[config.mk]
export PLATFORM = ihp-sg13g2
export DESIGN_NAME = softmax_row_sched_flat
export DESIGN_NICKNAME = d
export VERILOG_FILES = /design/src/rtl/softmax_row_sched_if.sv /design/src/rtl/softmax_row_sched.sv /design/src/flat_wrapper.sv
export SDC_FILE = /design/constraint.sdc
export NUM_CORES = 1
export LEC_CHECK = 0
export ABC_AREA = 1
export BUFFER_PORTS_ARGS = -buffer_cell sg13g2_buf_2
export CAP_MARGIN = 20
export CORE_MARGIN = 35
export CORE_UTILIZATION = 50
export DETAILED_ROUTE_END_ITERATION = 8
export GPL_TIMING_DRIVEN = 0
export HOLD_SLACK_MARGIN = 0.1
export PLACE_DENSITY = 0.84
export SLEW_MARGIN = 20
export SYNTH_ARGS = -nofsm -noshare
export SYNTH_HDL_FRONTEND = slang
export SYNTH_SLANG_ARGS = --single-unit
[constraint.sdc]
create_clock -name I_CLK -period 2.4 [get_ports I_CLK]
set_input_delay 0.24 -clock I_CLK [delete_from_list [all_inputs] [get_ports I_CLK]]
set_output_delay 0.24 -clock I_CLK [all_outputs]
set_load 0.01 [all_outputs]
[src/rtl/softmax_row_sched_if.sv]
// Bundle of the row scheduler's upstream, softmax-datapath and downstream signals.
// The scheduler uses the slave view; the surrounding environment uses the master view.
interface softmax_row_sched_if #(
  parameter int D_W   = 8,
  parameter int NUM   = 16,
  parameter int ROW_W = 5
);
  logic             I_FRAME_START;
  logic [ROW_W-1:0] I_CFG_ROWS;
  logic             I_ROW_VLD;
  logic             O_ROW_RDY;
  logic [D_W-1:0]   I_ROW_DATA [0:NUM-1];
  logic             O_SM_START;
  logic [D_W-1:0]   O_SM_DATA  [0:NUM-1];
  logic             I_SM_VLD;
  logic [D_W-1:0]   I_SM_DATA  [0:NUM-1];
  logic             O_OUT_VLD;
  logic             I_OUT_RDY;
  logic [D_W-1:0]   O_OUT_DATA [0:NUM-1];
  logic [ROW_W-1:0] O_OUT_IDX;
  logic             O_OUT_LAST;
  logic             O_BUSY;
  logic             O_DONE;
  logic             O_ERR;

  modport slave (
    input  I_FRAME_START, I_CFG_ROWS, I_ROW_VLD, I_ROW_DATA, I_SM_VLD, I_SM_DATA, I_OUT_RDY,
    output O_ROW_RDY, O_SM_START, O_SM_DATA, O_OUT_VLD, O_OUT_DATA, O_OUT_IDX, O_OUT_LAST,
           O_BUSY, O_DONE, O_ERR
  );

  modport master (
    output I_FRAME_START, I_CFG_ROWS, I_ROW_VLD, I_ROW_DATA, I_SM_VLD, I_SM_DATA, I_OUT_RDY,
    input  O_ROW_RDY, O_SM_START, O_SM_DATA, O_OUT_VLD, O_OUT_DATA, O_OUT_IDX, O_OUT_LAST,
           O_BUSY, O_DONE, O_ERR
  );
endinterface

[src/rtl/softmax_row_sched.sv]
// Row scheduler for attention softmax: loads each score row into one softmax datapath,
// holds start until its result returns, and hands normalized rows downstream with index/last.
module softmax_row_sched #(
  parameter int D_W      = 8,
  parameter int NUM      = 16,
  parameter int MAX_ROWS = 16,
  parameter int ROW_W    = $clog2(MAX_ROWS + 1),
  parameter int TIMEOUT  = 1023
) (
  input  logic                I_CLK,
  input  logic                I_RST_N,
  softmax_row_sched_if.slave  bus
);

  localparam int WD_W = $clog2(TIMEOUT + 1);
  localparam logic [WD_W-1:0]  WD_LIM     = WD_W'(TIMEOUT - 1);
  localparam logic [WD_W-1:0]  WD_SAT     = {WD_W{1'b1}};
  localparam logic [ROW_W-1:0] MAX_ROWS_C = ROW_W'(MAX_ROWS);

  typedef enum logic [2:0] {
    S_IDLE = 3'd0,
    S_LOAD = 3'd1,
    S_RUN  = 3'd2,
    S_OUT  = 3'd3,
    S_GAP  = 3'd4
  } state_t;

  state_t           state_q, state_d;
  logic [ROW_W-1:0] rows_q, rows_d;
  logic [ROW_W-1:0] idx_q, idx_d;
  logic [WD_W-1:0]  wd_q, wd_d;
  logic [D_W-1:0]   sm_data_q  [0:NUM-1];
  logic [D_W-1:0]   sm_data_d  [0:NUM-1];
  logic [D_W-1:0]   out_data_q [0:NUM-1];
  logic [D_W-1:0]   out_data_d [0:NUM-1];
  logic [ROW_W-1:0] out_idx_q, out_idx_d;
  logic             out_last_q, out_last_d;
  logic             out_vld_q, out_vld_d;
  logic             busy_q, busy_d;
  logic             done_q, done_d;
  logic             err_q, err_d;

  // Start drops in the very cycle the result appears so the datapath cannot re-launch.
  assign bus.O_ROW_RDY  = (state_q == S_LOAD);
  assign bus.O_SM_START = (state_q == S_RUN) & ~bus.I_SM_VLD;
  assign bus.O_SM_DATA  = sm_data_q;
  assign bus.O_OUT_VLD  = out_vld_q;
  assign bus.O_OUT_DATA = out_data_q;
  assign bus.O_OUT_IDX  = out_idx_q;
  assign bus.O_OUT_LAST = out_last_q;
  assign bus.O_BUSY     = busy_q;
  assign bus.O_DONE     = done_q;
  assign bus.O_ERR      = err_q;

  // Next-state and datapath-register update logic of the row FSM
  always_comb begin
    state_d    = state_q;
    rows_d     = rows_q;
    idx_d      = idx_q;
    wd_d       = wd_q;
    sm_data_d  = sm_data_q;
    out_data_d = out_data_q;
    out_idx_d  = out_idx_q;
    out_last_d = out_last_q;
    out_vld_d  = out_vld_q;
    busy_d     = busy_q;
    done_d     = 1'b0;
    err_d      = err_q;

    case (state_q)
      S_IDLE: begin
        if (bus.I_FRAME_START) begin
          if (bus.I_CFG_ROWS == {ROW_W{1'b0}}) begin
            done_d = 1'b1;
          end else begin
            rows_d  = (bus.I_CFG_ROWS > MAX_ROWS_C) ? MAX_ROWS_C : bus.I_CFG_ROWS;
            idx_d   = {ROW_W{1'b0}};
            err_d   = 1'b0;
            busy_d  = 1'b1;
            state_d = S_LOAD;
          end
        end else begin
          state_d = S_IDLE;
        end
      end
      S_LOAD: begin
        if (bus.I_ROW_VLD) begin
          sm_data_d = bus.I_ROW_DATA;
          wd_d      = {WD_W{1'b0}};
          state_d   = S_RUN;
        end else begin
          state_d = S_LOAD;
        end
      end
      S_RUN: begin
        wd_d = (wd_q == WD_SAT) ? wd_q : wd_q + WD_W'(1);
        // A result arriving on the timeout cycle still wins.
        if (bus.I_SM_VLD) begin
          out_data_d = bus.I_SM_DATA;
          out_idx_d  = idx_q;
          out_last_d = (idx_q == rows_q - ROW_W'(1));
          out_vld_d  = 1'b1;
          state_d    = S_OUT;
        end else if (wd_q >= WD_LIM) begin
          err_d   = 1'b1;
          done_d  = 1'b1;
          busy_d  = 1'b0;
          state_d = S_IDLE;
        end else begin
          state_d = S_RUN;
        end
      end
      S_OUT: begin
        if (bus.I_OUT_RDY) begin
          out_vld_d = 1'b0;
          if (out_last_q) begin
            done_d  = 1'b1;
            busy_d  = 1'b0;
            state_d = S_IDLE;
          end else begin
            idx_d   = idx_q + ROW_W'(1);
            state_d = S_GAP;
          end
        end else begin
          state_d = S_OUT;
        end
      end
      S_GAP: begin
        state_d = S_LOAD;
      end
      default: begin
        state_d = S_IDLE;
      end
    endcase
  end

  // State and datapath registers
  always_ff @(posedge I_CLK or negedge I_RST_N) begin
    if (!I_RST_N) begin
      state_q    <= S_IDLE;
      rows_q     <= {ROW_W{1'b0}};
      idx_q      <= {ROW_W{1'b0}};
      wd_q       <= {WD_W{1'b0}};
      out_idx_q  <= {ROW_W{1'b0}};
      out_last_q <= 1'b0;
      out_vld_q  <= 1'b0;
      busy_q     <= 1'b0;
      done_q     <= 1'b0;
      err_q      <= 1'b0;
      for (int i = 0; i < NUM; i++) begin
        sm_data_q[i]  <= {D_W{1'b0}};
        out_data_q[i] <= {D_W{1'b0}};
      end
    end else begin
      state_q    <= state_d;
      rows_q     <= rows_d;
      idx_q      <= idx_d;
      wd_q       <= wd_d;
      out_idx_q  <= out_idx_d;
      out_last_q <= out_last_d;
      out_vld_q  <= out_vld_d;
      busy_q     <= busy_d;
      done_q     <= done_d;
      err_q      <= err_d;
      sm_data_q  <= sm_data_d;
      out_data_q <= out_data_d;
    end
  end

endmodule

[src/flat_wrapper.sv]
// flat-port wrapper written by rule: the top's interface ports become plain ports
module softmax_row_sched_flat 
#(
  parameter int D_W      = 8,
  parameter int NUM      = 16,
  parameter int MAX_ROWS = 16,
  parameter int ROW_W    = $clog2(MAX_ROWS + 1),
  parameter int TIMEOUT  = 1023
)
  (I_CLK, I_RST_N, bus_I_FRAME_START, bus_I_CFG_ROWS, bus_I_ROW_VLD, bus_I_ROW_DATA, bus_I_SM_VLD, bus_I_SM_DATA, bus_I_OUT_RDY, bus_O_ROW_RDY, bus_O_SM_START, bus_O_SM_DATA, bus_O_OUT_VLD, bus_O_OUT_DATA, bus_O_OUT_IDX, bus_O_OUT_LAST, bus_O_BUSY, bus_O_DONE, bus_O_ERR);
  softmax_row_sched_if #(.D_W(D_W), .NUM(NUM), .ROW_W(ROW_W)) bus_i ();
  input  logic I_CLK;
  input  logic I_RST_N;
  input wire logic [$bits(bus_i.I_FRAME_START)-1:0] bus_I_FRAME_START;
  input wire logic [$bits(bus_i.I_CFG_ROWS)-1:0] bus_I_CFG_ROWS;
  input wire logic [$bits(bus_i.I_ROW_VLD)-1:0] bus_I_ROW_VLD;
  input wire logic [$bits(bus_i.I_ROW_DATA)-1:0] bus_I_ROW_DATA;
  input wire logic [$bits(bus_i.I_SM_VLD)-1:0] bus_I_SM_VLD;
  input wire logic [$bits(bus_i.I_SM_DATA)-1:0] bus_I_SM_DATA;
  input wire logic [$bits(bus_i.I_OUT_RDY)-1:0] bus_I_OUT_RDY;
  output wire logic [$bits(bus_i.O_ROW_RDY)-1:0] bus_O_ROW_RDY;
  output wire logic [$bits(bus_i.O_SM_START)-1:0] bus_O_SM_START;
  output wire logic [$bits(bus_i.O_SM_DATA)-1:0] bus_O_SM_DATA;
  output wire logic [$bits(bus_i.O_OUT_VLD)-1:0] bus_O_OUT_VLD;
  output wire logic [$bits(bus_i.O_OUT_DATA)-1:0] bus_O_OUT_DATA;
  output wire logic [$bits(bus_i.O_OUT_IDX)-1:0] bus_O_OUT_IDX;
  output wire logic [$bits(bus_i.O_OUT_LAST)-1:0] bus_O_OUT_LAST;
  output wire logic [$bits(bus_i.O_BUSY)-1:0] bus_O_BUSY;
  output wire logic [$bits(bus_i.O_DONE)-1:0] bus_O_DONE;
  output wire logic [$bits(bus_i.O_ERR)-1:0] bus_O_ERR;
  assign bus_i.I_FRAME_START = bus_I_FRAME_START;
  assign bus_i.I_CFG_ROWS = bus_I_CFG_ROWS;
  assign bus_i.I_ROW_VLD = bus_I_ROW_VLD;
  assign bus_i.I_ROW_DATA = {>>{bus_I_ROW_DATA}};
  assign bus_i.I_SM_VLD = bus_I_SM_VLD;
  assign bus_i.I_SM_DATA = {>>{bus_I_SM_DATA}};
  assign bus_i.I_OUT_RDY = bus_I_OUT_RDY;
  assign bus_O_ROW_RDY = bus_i.O_ROW_RDY;
  assign bus_O_SM_START = bus_i.O_SM_START;
  assign bus_O_SM_DATA = {>>{bus_i.O_SM_DATA}};
  assign bus_O_OUT_VLD = bus_i.O_OUT_VLD;
  assign bus_O_OUT_DATA = {>>{bus_i.O_OUT_DATA}};
  assign bus_O_OUT_IDX = bus_i.O_OUT_IDX;
  assign bus_O_OUT_LAST = bus_i.O_OUT_LAST;
  assign bus_O_BUSY = bus_i.O_BUSY;
  assign bus_O_DONE = bus_i.O_DONE;
  assign bus_O_ERR = bus_i.O_ERR;
  softmax_row_sched #(.D_W(D_W), .NUM(NUM), .MAX_ROWS(MAX_ROWS), .ROW_W(ROW_W), .TIMEOUT(TIMEOUT)) u_core (.I_CLK(I_CLK), .I_RST_N(I_RST_N), .bus(bus_i));
endmodule
==> results of run 1 <==
==> logic make-up after synthesis <==
family,Yosys count,share of synthesized area
XOR/XNOR,7,0.00480
multiplexers,259,0.222
AND/OR/NAND/NOR,133,0.0525
AO/OA/AOI/OAI,21,0.00908
buffers and inverters,65,0.0436
flip-flops,289,0.668
==> worst register-to-register path, stage by stage (launching register included) <==
cell	delay [ns]
dfrbpq_1	0.21
nor2_2	0.10
nand3_1	0.05
buf_2	0.11
buf_8	0.10
buf_1	0.34
buf_8	0.18
buf_1	0.23
mux2_1	0.22
==> power by group <==
group	total, W	internal [W]	switching, W
Combinational	0.00581	0.00312	0.00268
Sequential	0.0105	0.00968	0.000812
Clock	0.00415	0.00275	0.00140
==> per-layer routing <==
layer,GRT usage,wire [um]
Metal2,0.245,33100
Metal5,0,0
Metal3,0.173,29500
Metal4,0.00122,628
==> cell usage in the layout (no fill, tap or decap), types with 3 or more instances in the layout <==
cell / synthesis / layout
buf_2: 5 / 539
dfrbpq_1: 289 / 289
mux2_1: 259 / 259
buf_1: 0 / 82
nand2_1: 66 / 66
buf_16: 0 / 41
buf_8: 28 / 37
inv_1: 26 / 27
nor2_1: 16 / 16
nand3_1: 14 / 14
nand2b_1: 11 / 11
a21oi_1: 11 / 11
o21ai_1: 9 / 9
nand2_2: 7 / 7
xnor2_1: 6 / 6
nor2_2: 4 / 4
buf_4: 3 / 3
nand3b_1: 3 / 3
inv_4: 3 / 3
nor2b_2: 3 / 3
nor3_1: 3 / 3
==> path summary, 6_finish.rpt <==
kind	from	cells after the start	slack (ns)	to
min in group asynchronous	I_RST_N	2	0.33	u_core.bus.O_OUT_DATA[40]$_DFFE_PN0P_
hold / removal	bus_I_OUT_RDY	2	0.13	u_core.bus.O_OUT_VLD$_DFFE_PN0P_
setup reg to reg	u_core.state_q[2]$_DFFE_PN0P_	8	0.73	u_core.bus.O_OUT_DATA[14]$_DFFE_PN0P_
max in group asynchronous	I_RST_N	6	1.19	u_core.bus.O_OUT_DATA[119]$_DFFE_PN0P_
hold reg to reg	u_core.bus.O_OUT_IDX[0]$_DFFE_PN0P_	2	0.29	u_core.bus.O_OUT_IDX[0]$_DFFE_PN0P_
setup / recovery	u_core.state_q[2]$_DFFE_PN0P_	8	0.73	u_core.bus.O_OUT_DATA[14]$_DFFE_PN0P_
==> registers in the layout, indices dropped and copies added, names as in the netlist <==
signal / cells
u_core.bus.O_OUT_LAST: 1
u_core.rows_q: 5
u_core.bus.O_BUSY: 1
u_core.bus.O_DONE: 1
u_core.bus.O_SM_DATA: 128
u_core.bus.O_ERR: 1
u_core.idx_q: 5
u_core.bus.O_OUT_IDX: 5
u_core.bus.O_OUT_VLD: 1
u_core.state_q: 3
u_core.bus.O_OUT_DATA: 128
u_core.wd_q: 10
==> final cells by class <==
class                   instances  area [sq um]
plain buffers                  36           749
clock buffers                  50          2070
clock inverters                 1          5.44
fillers                      1662         12400
inverters                      29           174
multi-input cells             420          6110
flip-flops and latches        289         14200
repair buffers                618          5470
==> per-stage QoR <==
stage / TNS, ns / util / area (sq um) / total power, W / worst slack (ns)
2_1_floorplan: 0 / - / 21200 / 0.0132 / 1.42
3_3_place_gp: -399.51 / 0.632 / 26000 / 0.0161 / -1.51
3_5_place_dp: 0 / 0.647 / 26600 / 0.0163 / 0.701
4_1_cts: 0 / 0.698 / 28700 / 0.0205 / 0.688
5_1_grt: 0 / 0.698 / 28700 / 0.0212 / 0.586
6_report: 0 / 0.698 / 28700 / 0.0204 / 0.734
==> summary.txt, run 1 <==
Outcome
  • Outcome: completed

Routing
  • Wire length per cell: 43.8 um
  • Detailed Route Iter0 Violations: 420
  • Number of iterations in the first detailed-routing pass: 4
  • Remaining antenna violation count after routing: 0
  • Number of vias in the routed layout: roughly 8500
  • Detailed-route vias per instance: 5.88
  • Remaining routing DRC violations: 0
  • Total detailed-routing wirelength: 63300 um

Clocking
  • Number of buffers inserted to repair setup after CTS: 0
  • CTS-repair resized insts: 0
  • Root buf cell: buf_8
  • Number of buffers added to fix hold violations after cts: 2
  • Buffers from clock root to sink, at most: 3
  • Clock-pin transition on the worst setup and hold timing paths: about 0.030 ns
  • Latest clock arrival within the worst-skew pair: 0.30 ns
  • Sinks on Clock Net: 289
  • Number of H-tree levels: 3
  • TritonCTS clock tree: built
  • CTS Buf Count: 46

Placement
  • Half-perimeter wire length after detailed placement: 53100 um
  • Port Buffers: 534
  • Weighted congestion at the end of routability-driven global placement: about 0.63
  • Inst Count DP: between 1000 and 1500

Die
  • I/O Pins: roughly 540
  • Die area: 76100 sq um
  • Core outline area: ~41000 sq um
  • Width of the die: around 280 um
  • Overall die height: around 280 um
  • N_taps: 0
  • Initial standard-cell utilization of the core: 0.515
  • Site row count: 53

Critical path
  • CP Max Fanout: 8
  • Critical path data required time: 2.58 ns
  • Worst-path cell chain: nor2_2 > nand3_1 > buf_2 > buf_8 > buf_1 > buf_8 > buf_1 > mux2_1
  • Largest delay contributor family on the critical path: buffers and inverters
  • Category of the worst setup path launch point: flop
  • Category of the critical setup timing path: flop to flop
  • CP arrival: between 1.5 and 2 ns
  • Largest stage delay, worst path: between 0.3 and 0.4 ns
  • Number of buffer and inverter stages on the critical path: 5
  • Nature of the critical path endpoint: flop
  • Cell with the biggest individual delay on the critical path: buf_1

Global route
  • Number of global-route vias before repair: 9104
  • Maximum number of pins on one net before global-route repair: 11
  • Initial antenna violation count: 0
  • Wire length of the first global-routing pass: 84900 um
  • GR Util All Layers: 0.103
  • Total global routing overflow: 0

Power and ir drop
  • Worst ir drop on vdd: 8.09 mV
  • PwrDens: 712 nW/um^2
  • Leak: about 1100 nW

Timing
  • Worst relative slew slack: 0.834
  • Portion of the clock cycle consumed by the worst path in the final layout: 0.694
  • Maximum achievable frequency: 0.600 GHz
  • Crit path time final: 1.67 ns
  • Total setup violations reported at the end of the flow: 0
  • RSZ-0062 raised after global routing: false
  • Number of max-fanout violations in the final report: 0
  • Slew @ Worst Pin: just over 0.4 ns
  • Final Skew: slightly below 0.008 ns
  • Tightest hold margin: 0.129 ns
  • Final hold violation count: 0
  • Final Max Tran Viols: 0

Synthesis
  • Synth warn: 1
  • Top flip-flop cell by instance count after synthesis: dfrbpq_1
  • Cell type with the largest total area after synthesis: dfrbpq_1
  • Share of the synthesized area in the top cell type: 0.668
  • Average cell area after synthesis: 27.4 sq um
  • Gate count after technology mapping: 774
  • Cell variety after synth: 26
  • Largest cells by area after synthesis: dfrbpq_1 (67%), mux2_1 (22%), buf_8 (3.1%)
  • Synthesized flop and latch total: approximately 290
  • Sequential cell area fraction in the yosys report: 0.668
  • Synth Net Count: 1041
  • Most common cell in the synthesized netlist: dfrbpq_1
  • Top post-synthesis cells by count: dfrbpq_1 (289), mux2_1 (259), nand2_1 (66), buf_8 (28), inv_1 (26)
  • Synth Cell Area: 21200 sq um

Final layout
  • Share of final-layout standard cells stronger than drive strength 1: 0.442
  • Antenna cells: 0
  • Post-layout instance count excluding filler cells: 1443
  • Synth-to-Final Area Change: 35.6%
  • Final Net Count: 1707

Job
  • Total of max-cap violations: 0

Min path
  • Type of the tightest min-delay check: input pin to flop
Note: power is estimated with default switching activity, not from simulation.
==> run 2: changes to the inputs <==
--- a/config.mk
+++ b/config.mk
@@ -5,15 +5,15 @@
 export SDC_FILE = /design/constraint.sdc
 export NUM_CORES = 1
 export LEC_CHECK = 0
-export ABC_AREA = 1
+export ABC_AREA = 0
 export BUFFER_PORTS_ARGS = -buffer_cell sg13g2_buf_2
 export CAP_MARGIN = 20
 export CORE_MARGIN = 35
-export CORE_UTILIZATION = 50
+export CORE_UTILIZATION = 44
 export DETAILED_ROUTE_END_ITERATION = 8
 export GPL_TIMING_DRIVEN = 0
 export HOLD_SLACK_MARGIN = 0.1
-export PLACE_DENSITY = 0.84
+export PLACE_DENSITY = 0.78
 export SLEW_MARGIN = 20
 export SYNTH_ARGS = -nofsm -noshare
 export SYNTH_HDL_FRONTEND = slang
==> constraint.sdc (replaced) <==
create_clock -name I_CLK -period 1.5 [get_ports I_CLK]
set_input_delay 0.15 -clock I_CLK [delete_from_list [all_inputs] [get_ports I_CLK]]
set_output_delay 0.15 -clock I_CLK [all_outputs]
set_load 0.01 [all_outputs]
==> summary.txt, run 2 <==
Outcome
  • Outcome: completed (unchanged)

Routing
  • Number of vias in the routed layout: 10100 (was 8487)
  • Detailed-route vias per instance: 6.09 (was 5.88)
  • Total detailed-routing wirelength: 76300 um (was 63300 um)
  • Remaining antenna violation count after routing: 0 (unchanged)
  • Number of iterations in the first detailed-routing pass: 4 (unchanged)
  • Remaining routing DRC violations: 0 (unchanged)
  • Wire length per cell: 45.9 um (was 43.8 um)
  • Metal4 routed WL: 2780 um (was 628 um)
  • Detailed Route Iter0 Violations: 690 (was 420)
  • Metal3 layer wire length in the routed design: 31100 um (was 29500 um)
  • Wire length on Metal2: 42400 um (was 33100 um)

Synthesis
  • Average cell area after synthesis: 28.6 sq um (was 27.4 sq um)
  • Gate count after technology mapping: 730 (was 774)
  • Synthesized flop and latch total: 289 (unchanged)
  • Synth Cell Area: 20900 sq um (was 21200 sq um)
  • Share of the synthesized area in the top cell type: 0.678 (was 0.668)
  • Cell variety after synth: 31 (was 26)
  • Top post-synthesis cells by count: dfrbpq_1 (289), mux2_1 (267), o21ai_1 (23), buf_8 (16), buf_2 (14) (was dfrbpq_1 (289), mux2_1 (259), nand2_1 (66), buf_8 (28), inv_1 (26))
  • Top flip-flop cell by instance count after synthesis: dfrbpq_1 (unchanged)
  • Largest cells by area after synthesis: dfrbpq_1 (68%), mux2_1 (23%), buf_8 (1.8%) (was dfrbpq_1 (67%), mux2_1 (22%), buf_8 (3.1%))
  • Cell type with the largest total area after synthesis: dfrbpq_1 (unchanged)
  • Synth warn: 1 (unchanged)
  • Sequential cell area fraction in the yosys report: 0.678 (was 0.668)
  • Most common cell in the synthesized netlist: dfrbpq_1 (unchanged)
  • Synth Net Count: 997 (was 1041)

Clocking
  • Root buf cell: buf_8 (unchanged)
  • CTS Buf Count: 46 (unchanged)
  • Clock-pin transition on the worst setup and hold timing paths: 0.03 ns (about the same)
  • Buffers from clock root to sink, at most: 3 (unchanged)
  • Sinks on Clock Net: 289 (unchanged)
  • TritonCTS clock tree: built (unchanged)
  • Number of H-tree levels: 3 (unchanged)
  • Latest clock arrival within the worst-skew pair: 0.31 ns (was 0.30 ns)

Timing
  • Final Max Tran Viols: 0 (unchanged)
  • Total setup violations reported at the end of the flow: 0 (unchanged)
  • Slew @ Worst Pin: 0.328 ns (was 0.416 ns)
  • Crit path time final: 1.43 ns (was 1.67 ns)
  • Final hold violation count: 0 (unchanged)
  • Number of max-fanout violations in the final report: 0 (unchanged)
  • Final Skew: 0.00815 ns (was 0.00777 ns)
  • Portion of the clock cycle consumed by the worst path in the final layout: 0.952 (was 0.694)
  • Maximum achievable frequency: 0.700 GHz (was 0.600 GHz)
  • Worst relative slew slack: 0.869 (was 0.834)
  • RSZ-0062 raised after global routing: false (unchanged)

Final layout
  • Antenna cells: 0 (unchanged)
  • Final non-filler cell area: 32900 sq um (was 28700 sq um)
  • Share of final-layout standard cells stronger than drive strength 1: 0.389 (was 0.442)
  • Post-layout util: 0.715 (was 0.698)
  • Synth-to-Final Area Change: 57.5% (was 35.6%)
  • Final Net Count: 1926 (was 1707)
  • Commonest non-fill, non-tap cells in the layout: buf_2 (554), dfrbpq_1 (289), mux2_1 (267) (was buf_2 (539), dfrbpq_1 (289), mux2_1 (259))
  • Number of fill cells in the layout: 1647 (was 1662)
  • Commonest non-fill, non-tap cell in the layout: buf_2 (unchanged)

Critical path
  • Critical path data required time: 1.68 ns (was 2.58 ns)
  • CP arrival: 1.61 ns (was 1.84 ns)
  • Nature of the critical path endpoint: flop (unchanged)
  • Category of the critical setup timing path: flop to flop (unchanged)
  • CP Max Fanout: 8 (unchanged)
  • Category of the worst setup path launch point: flop (unchanged)

Die
  • I/O Pins: 535 (unchanged)
  • Die area: 82900 sq um (was 76100 sq um)
  • Initial standard-cell utilization of the core: 0.454 (was 0.515)
  • Overall die height: 288 um (was 276 um)
  • Core outline area: 46000 sq um (was 41200 sq um)
  • Site row count: 56 (was 53)
  • N_taps: 0 (unchanged)
  • Width of the die: 288 um (was 276 um)

Min path
  • Type of the tightest min-delay check: input pin to flop (unchanged)

Power and ir drop
  • Leak: 1220 nW (was 1060 nW)
  • PwrDens: 1020 nW/um^2 (was 712 nW/um^2)
  • Proportion of power drawn by combinational gates: 0.294 (was 0.284)
  • Sequential fraction of design power: 0.506 (was 0.513)
  • Clock group share of total power: 0.200 (was 0.203)
  • Net Sw Frac: 0.249 (was 0.239)
  • Cell-internal power: 0.0252 W (was 0.0156 W)
  • Worst ir drop on vdd: 12.5 mV (was 8.09 mV)
  • NetSw: 0.00835 W (was 0.00490 W)

Placement
  • Half-perimeter wire length after detailed placement: 52800 um (was 53100 um)
  • Weighted congestion at the end of routability-driven global placement: 0.634 (was 0.633)
  • Port Buffers: 534 (unchanged)
  • Area after detailed placement: 26300 sq um (was 26600 sq um)

Job
  • Total of max-cap violations: 0 (unchanged)

Global route
  • Wire length of the first global-routing pass: 102000 um (was 84900 um)
  • Initial antenna violation count: 0 (unchanged)
  • Maximum number of pins on one net before global-route repair: 9 (was 11)
  • Total global routing overflow: 0 (unchanged)
  • Number of global-route vias before repair: 10500 (was 9104)
  • GR Util All Layers: 0.115 (was 0.103)
## run 2: cell count changes after synthesis, sizes merged, moves of 7 or more
cell / delta
a21o: +7
and2: +7
inv: -21
mux2: +8
nand2: -61
nand2b: -8
o21ai: +14
## run 2: repair_timing
item,in CTS,in global routing
hold buffers,261,2
endpoints found under the hold margin,264,2
setup endpoints to repair,178,148
pin swaps,0,0
gates resized for setup,27,14
setup buffers,1,0
## run 2: cell families after synthesis
family / count (synthesis) / synth area share
flip-flops: 289 / 0.678
AO/OA/AOI/OAI: 43 / 0.0209
multiplexers: 267 / 0.232
buffers and inverters: 47 / 0.0315
XOR/XNOR: 3 / 0.00209
AND/OR/NAND/NOR: 81 / 0.0356
## run 2: path summary, 6_finish.rpt
| kind | endpoint | slack, ns | start | depth (start not counted) |
|---|---|---|---|---|
| worst min-delay path | u_core.state_q[0]$_DFFE_PN0P_ | 0.13 | bus_I_CFG_ROWS[2] | 3 |
| min in group asynchronous | u_core.bus.O_OUT_DATA[91]$_DFFE_PN0P_ | 0.44 | I_RST_N | 3 |
| worst max register to register | u_core.bus.O_SM_DATA[117]$_DFFE_PN0P_ | 0.07 | u_core.state_q[1]$_DFFE_PN0P_ | 9 |
| max in group asynchronous | u_core.bus.O_SM_DATA[57]$_DFFE_PN0P_ | 0.38 | I_RST_N | 5 |
| worst min register to register | u_core.bus.O_OUT_VLD$_DFFE_PN0P_ | 0.31 | u_core.bus.O_OUT_VLD$_DFFE_PN0P_ | 2 |
| worst max-delay path | u_core.bus.O_SM_DATA[117]$_DFFE_PN0P_ | 0.07 | u_core.state_q[1]$_DFFE_PN0P_ | 9 |
## run 2: critical path, stage by stage, from the launching register on
cell and delay (ns):
dfrbpq_1 0.18, buf_8 0.07, buf_2 0.11, nor3_1 0.14
buf_2 0.13, buf_8 0.09, buf_4 0.16, buf_8 0.11
buf_4 0.13, mux2_1 0.19
## run 2: metal layers
layer | GRT usage | up-vias | share of wire
Metal4 | 0.00596 | 0 | 0.036
Metal1 | - | 4699 | -
Metal2 | 0.301 | 5090 | 0.56
Metal3 | 0.167 | 339 | 0.41
Metal5 | 0 | - | 0
## run 2: cell type report
cell class / instances / area [sq um] / area share
repair buffers: 881 / 9910 / 0.301
inverters: 8 / 43.5 / 0.00132
flip-flops and latches: 289 / 14200 / 0.430
multi-input cells: 394 / 6070 / 0.185
clock buffers: 50 / 2070 / 0.0630
plain buffers: 39 / 631 / 0.0192
clock inverters: 1 / 5.44 / 0.000165
## run 2: through the flow
stage | power (W) | setup WS (ns) | hold slack (ns) | TNS, ns | instances
after floorplan | 0.0209 | 0.476 | 0.247 | 0 | 730
after global placement | 0.0254 | -2.39 | 0.275 | -648.35 | 1264
after detailed placement | 0.0257 | -0.441 | 0.295 | -42.81 | 1347
after CTS | 0.0329 | 0.00842 | 0.102 | 0 | 1660
after global routing | 0.0346 | 0.00108 | 0.103 | 0 | 1662
final | 0.0335 | 0.0713 | 0.135 | 0 | 1662
## run 2: power groups by stage
stage	Combinational, W	Clock (W)	Sequential (W)
floorplan	0.00365	0	0.0173
global placement	0.00867	0	0.0168
detailed placement	0.00897	0	0.0167
CTS	0.00954	0.00668	0.0167
global route	0.0104	0.00697	0.0172
finish	0.00985	0.00672	0.0170
==> run 3: changes to the inputs <==
--- a/config.mk
+++ b/config.mk
@@ -8,7 +8,7 @@
 export ABC_AREA = 0
 export BUFFER_PORTS_ARGS = -buffer_cell sg13g2_buf_2
 export CAP_MARGIN = 20
-export CORE_MARGIN = 35
+export CORE_MARGIN = 18
 export CORE_UTILIZATION = 44
 export DETAILED_ROUTE_END_ITERATION = 8
 export GPL_TIMING_DRIVEN = 0
==> summary.txt, run 3 (synthesized netlist as in run 2, its figures left out) <==
Outcome
  • Outcome: completed (unchanged)

Power and ir drop
  • Worst ir drop on vdd: 16.2 mV (was 12.5 mV)
  • Leak: 1270 nW (was 1220 nW)
  • Sum of internal, switching and leakage power: 0.0332 W (was 0.0335 W)
  • PwrDens: 1010 nW/um^2 (was 1020 nW/um^2)

Critical path
  • Category of the worst setup path launch point: flop (unchanged)
  • Register-to-register setup slack: 0.08 ns (was 0.07 ns)
  • Cell with the biggest individual delay on the critical path: dfrbpq_1 (was mux2_1)
  • Critical path data required time: 1.67 ns (was 1.68 ns)
  • Launch instance of the worst register-to-register path: u_core.state_q[1]$_DFFE_PN0P_ (unchanged)
  • CP arrival: 1.60 ns (was 1.61 ns)
  • Worst-path cell chain: buf_8 > buf_4 > and2_1 > nand2_2 > buf_8 > buf_8 > buf_8 > buf_4 > buf_4 > buf_8 > mux2_1 (was buf_8 > buf_2 > nor3_1 > buf_2 > buf_8 > buf_4 > buf_8 > buf_4 > mux2_1)
  • Category of the critical setup timing path: flop to flop (unchanged)
  • Largest stage delay, worst path: 0.18 ns (was 0.19 ns)
  • Most numerous cell on the critical path: buf_8 (unchanged)
  • Nature of the critical path endpoint: flop (unchanged)
  • Logic depth of the worst register-to-register path: 11 (was 9)
  • Number of buffer and inverter stages on the critical path: 8 (was 7)
  • Largest delay contributor family on the critical path: buffers and inverters (unchanged)
  • Crit Reg-Reg Endpoint: u_core.bus.O_OUT_DATA[49]$_DFFE_PN0P_ (was u_core.bus.O_SM_DATA[117]$_DFFE_PN0P_)
  • CP Max Fanout: 8 (unchanged)

Min path
  • Hold path endpoint: u_core.state_q[0]$_DFFE_PN0P_ (unchanged)
  • Beginning of the worst hold path: bus_I_FRAME_START (was bus_I_CFG_ROWS[2])
  • Cells on Worst Hold Path: 5 (was 3)
  • Type of the tightest min-delay check: input pin to flop (unchanged)

Final layout
  • Number of fill cells in the layout: 1710 (was 1647)
  • Final Net Count: 1933 (was 1926)
  • Antenna cells: 0 (unchanged)
  • Commonest non-fill, non-tap cells in the layout: buf_2 (553), dfrbpq_1 (287), mux2_1 (267) (was buf_2 (554), dfrbpq_1 (289), mux2_1 (267))
  • Footprint of the multi-input gates: 6070 sq um (about the same)
  • Combined flip-flop and latch cell area: 14200 sq um (about the same)
  • Commonest non-fill, non-tap cell in the layout: buf_2 (unchanged)
  • Synth-to-Final Area Change: 57.7% (was 57.5%)
  • Share of final-layout standard cells stronger than drive strength 1: 0.386 (was 0.389)

Clocking
  • Buffers from clock root to sink, at most: 3 (unchanged)
  • TritonCTS clock tree: built (unchanged)
  • Number of H-tree levels: 3 (unchanged)
  • Latest clock arrival within the worst-skew pair: 0.30 ns (was 0.31 ns)
  • Sinks on Clock Net: 289 (unchanged)
  • Clock-pin transition on the worst setup and hold timing paths: 0.03 ns (about the same)
  • Root buf cell: buf_8 (unchanged)
  • CTS Buf Count: 46 (unchanged)

Global route
  • Initial antenna violation count: 0 (unchanged)
  • Wire length of the first global-routing pass: 93300 um (was 102000 um)
  • Total global routing overflow: 0 (unchanged)
  • GR Util All Layers: 0.130 (was 0.115)
  • Number of global-route vias before repair: 10400 (was 10500)
  • Maximum number of pins on one net before global-route repair: 9 (unchanged)

Routing
  • Wire length per cell: 39.5 um (was 45.9 um)
  • Detailed Route Iter0 Violations: 753 (was 690)
  • Detailed-route vias per instance: 6.04 (was 6.09)
  • Remaining antenna violation count after routing: 0 (unchanged)
  • Remaining routing DRC violations: 0 (unchanged)
  • Wire length on Metal2: 37800 um (was 42400 um)
  • Number of vias in the routed layout: 10100 (about the same)
  • Metal3 layer wire length in the routed design: 25700 um (was 31100 um)
  • Total detailed-routing wirelength: 66000 um (was 76300 um)
  • Metal4 routed WL: 2510 um (was 2780 um)
  • Number of iterations in the first detailed-routing pass: 4 (unchanged)

Placement
  • Weighted congestion at the end of routability-driven global placement: 0.602 (was 0.634)
  • Half-perimeter wire length after detailed placement: 43500 um (was 52800 um)
  • Port Buffers: 534 (unchanged)

Die
  • Initial standard-cell utilization of the core: 0.446 (was 0.454)
  • I/O Pins: 535 (unchanged)
  • Site row count: 57 (was 56)
  • N_taps: 0 (unchanged)
  • Width of the die: 254 um (was 288 um)
  • Core outline area: 46800 sq um (was 46000 sq um)
  • Die area: 64400 sq um (was 82900 sq um)
  • Overall die height: 254 um (was 288 um)

Timing
  • Tightest hold margin: 0.197 ns (was 0.135 ns)
  • Portion of the clock cycle consumed by the worst path in the final layout: 0.950 (was 0.952)
  • RSZ-0062 raised after global routing: false (unchanged)
  • Maximum achievable frequency: 0.702 GHz (was 0.700 GHz)
  • Number of max-fanout violations in the final report: 0 (unchanged)
  • Slew @ Worst Pin: 0.354 ns (was 0.328 ns)
  • Worst relative slew slack: 0.859 (was 0.869)
  • Final Max Tran Viols: 0 (unchanged)
  • Final hold violation count: 0 (unchanged)
  • Crit path time final: 1.42 ns (was 1.43 ns)
  • Final Skew: 0.00879 ns (was 0.00815 ns)
  • Total setup violations reported at the end of the flow: 0 (unchanged)

Job
  • Total of max-cap violations: 0 (unchanged)
-- run 3: cell count changes in the layout (fill, tap and decap cells not counted), moves of 2 or more --
cell / before / now
buf_1: 67 / 76
buf_4: 13 / 11
dfrbpq_1: 289 / 287
dfrbpq_2: 0 / 2
-- run 3: layout make-up --
type,count,share of cell area
buffer,39,0.0191
clock buffer,50,0.0629
clock inverter,1,0.000165
inverter,8,0.00132
multi-input combinational,394,0.184
sequential,289,0.430
timing repair buffer,888,0.302
-- run 3: tightest hold or removal path, delay by kind of cell --
kind | cells | cell delay (ns)
simple gates | 1 | 0.04
buf+inv | 1 | 0.07
compound gates | 3 | 0.19
-- run 3: power by group --
group	switching (W)	internal [W]
Combinational	0.00417	0.00531
Sequential	0.00152	0.0155
Clock	0.00234	0.00440
Total	0.00802	0.0252
-- run 3: repair_timing --
action | in CTS | in global routing
hold buffers | 262 | 2
pin swaps | 0 | 1
resized for setup | 27 | 12
setup endpoints to repair | 178 | 115
hold endpoints to repair | 263 | 2
setup buffers | 1 | 3
-- run 3: worst max-delay path by stage --
stage,startpoint,endpoint,cells past startpoint
floorplan,u_core.state_q[1]$_DFFE_PN0P_,u_core.rows_q[1]$_DFFE_PN0P_,6
global placement,I_RST_N,u_core.bus.O_OUT_DATA[118]$_DFFE_PN0P_,1
detailed placement,u_core.state_q[1]$_DFFE_PN0P_,u_core.bus.O_OUT_DATA[30]$_DFFE_PN0P_,11
CTS,u_core.state_q[1]$_DFFE_PN0P_,u_core.bus.O_OUT_DATA[49]$_DFFE_PN0P_,11
global route,u_core.state_q[1]$_DFFE_PN0P_,u_core.bus.O_OUT_DATA[49]$_DFFE_PN0P_,11
finish,u_core.state_q[1]$_DFFE_PN0P_,u_core.bus.O_OUT_DATA[49]$_DFFE_PN0P_,11
-- run 3: through the flow --
stage,utilization,area [sq um],setup TNS [ns],setup slack (ns),cells
floorplan,-,20900,0,0.476,730
global placement,0.549,25700,-639.16,-2.35,1264
detailed placement,0.562,26400,-51.47,-0.522,1350
CTS,0.700,32800,0,0.00779,1664
global route,0.703,32900,0,0.00986,1669
finish,0.703,32900,0,0.0756,1669
-- run 3: metal layers --
layer,vias to the layer above,global-route usage,share of wire
Metal4,2,0.00828,0.038
Metal2,5067,0.355,0.57
Metal1,4716,-,-
Metal3,293,0.177,0.39
Metal5,-,0,0.00012
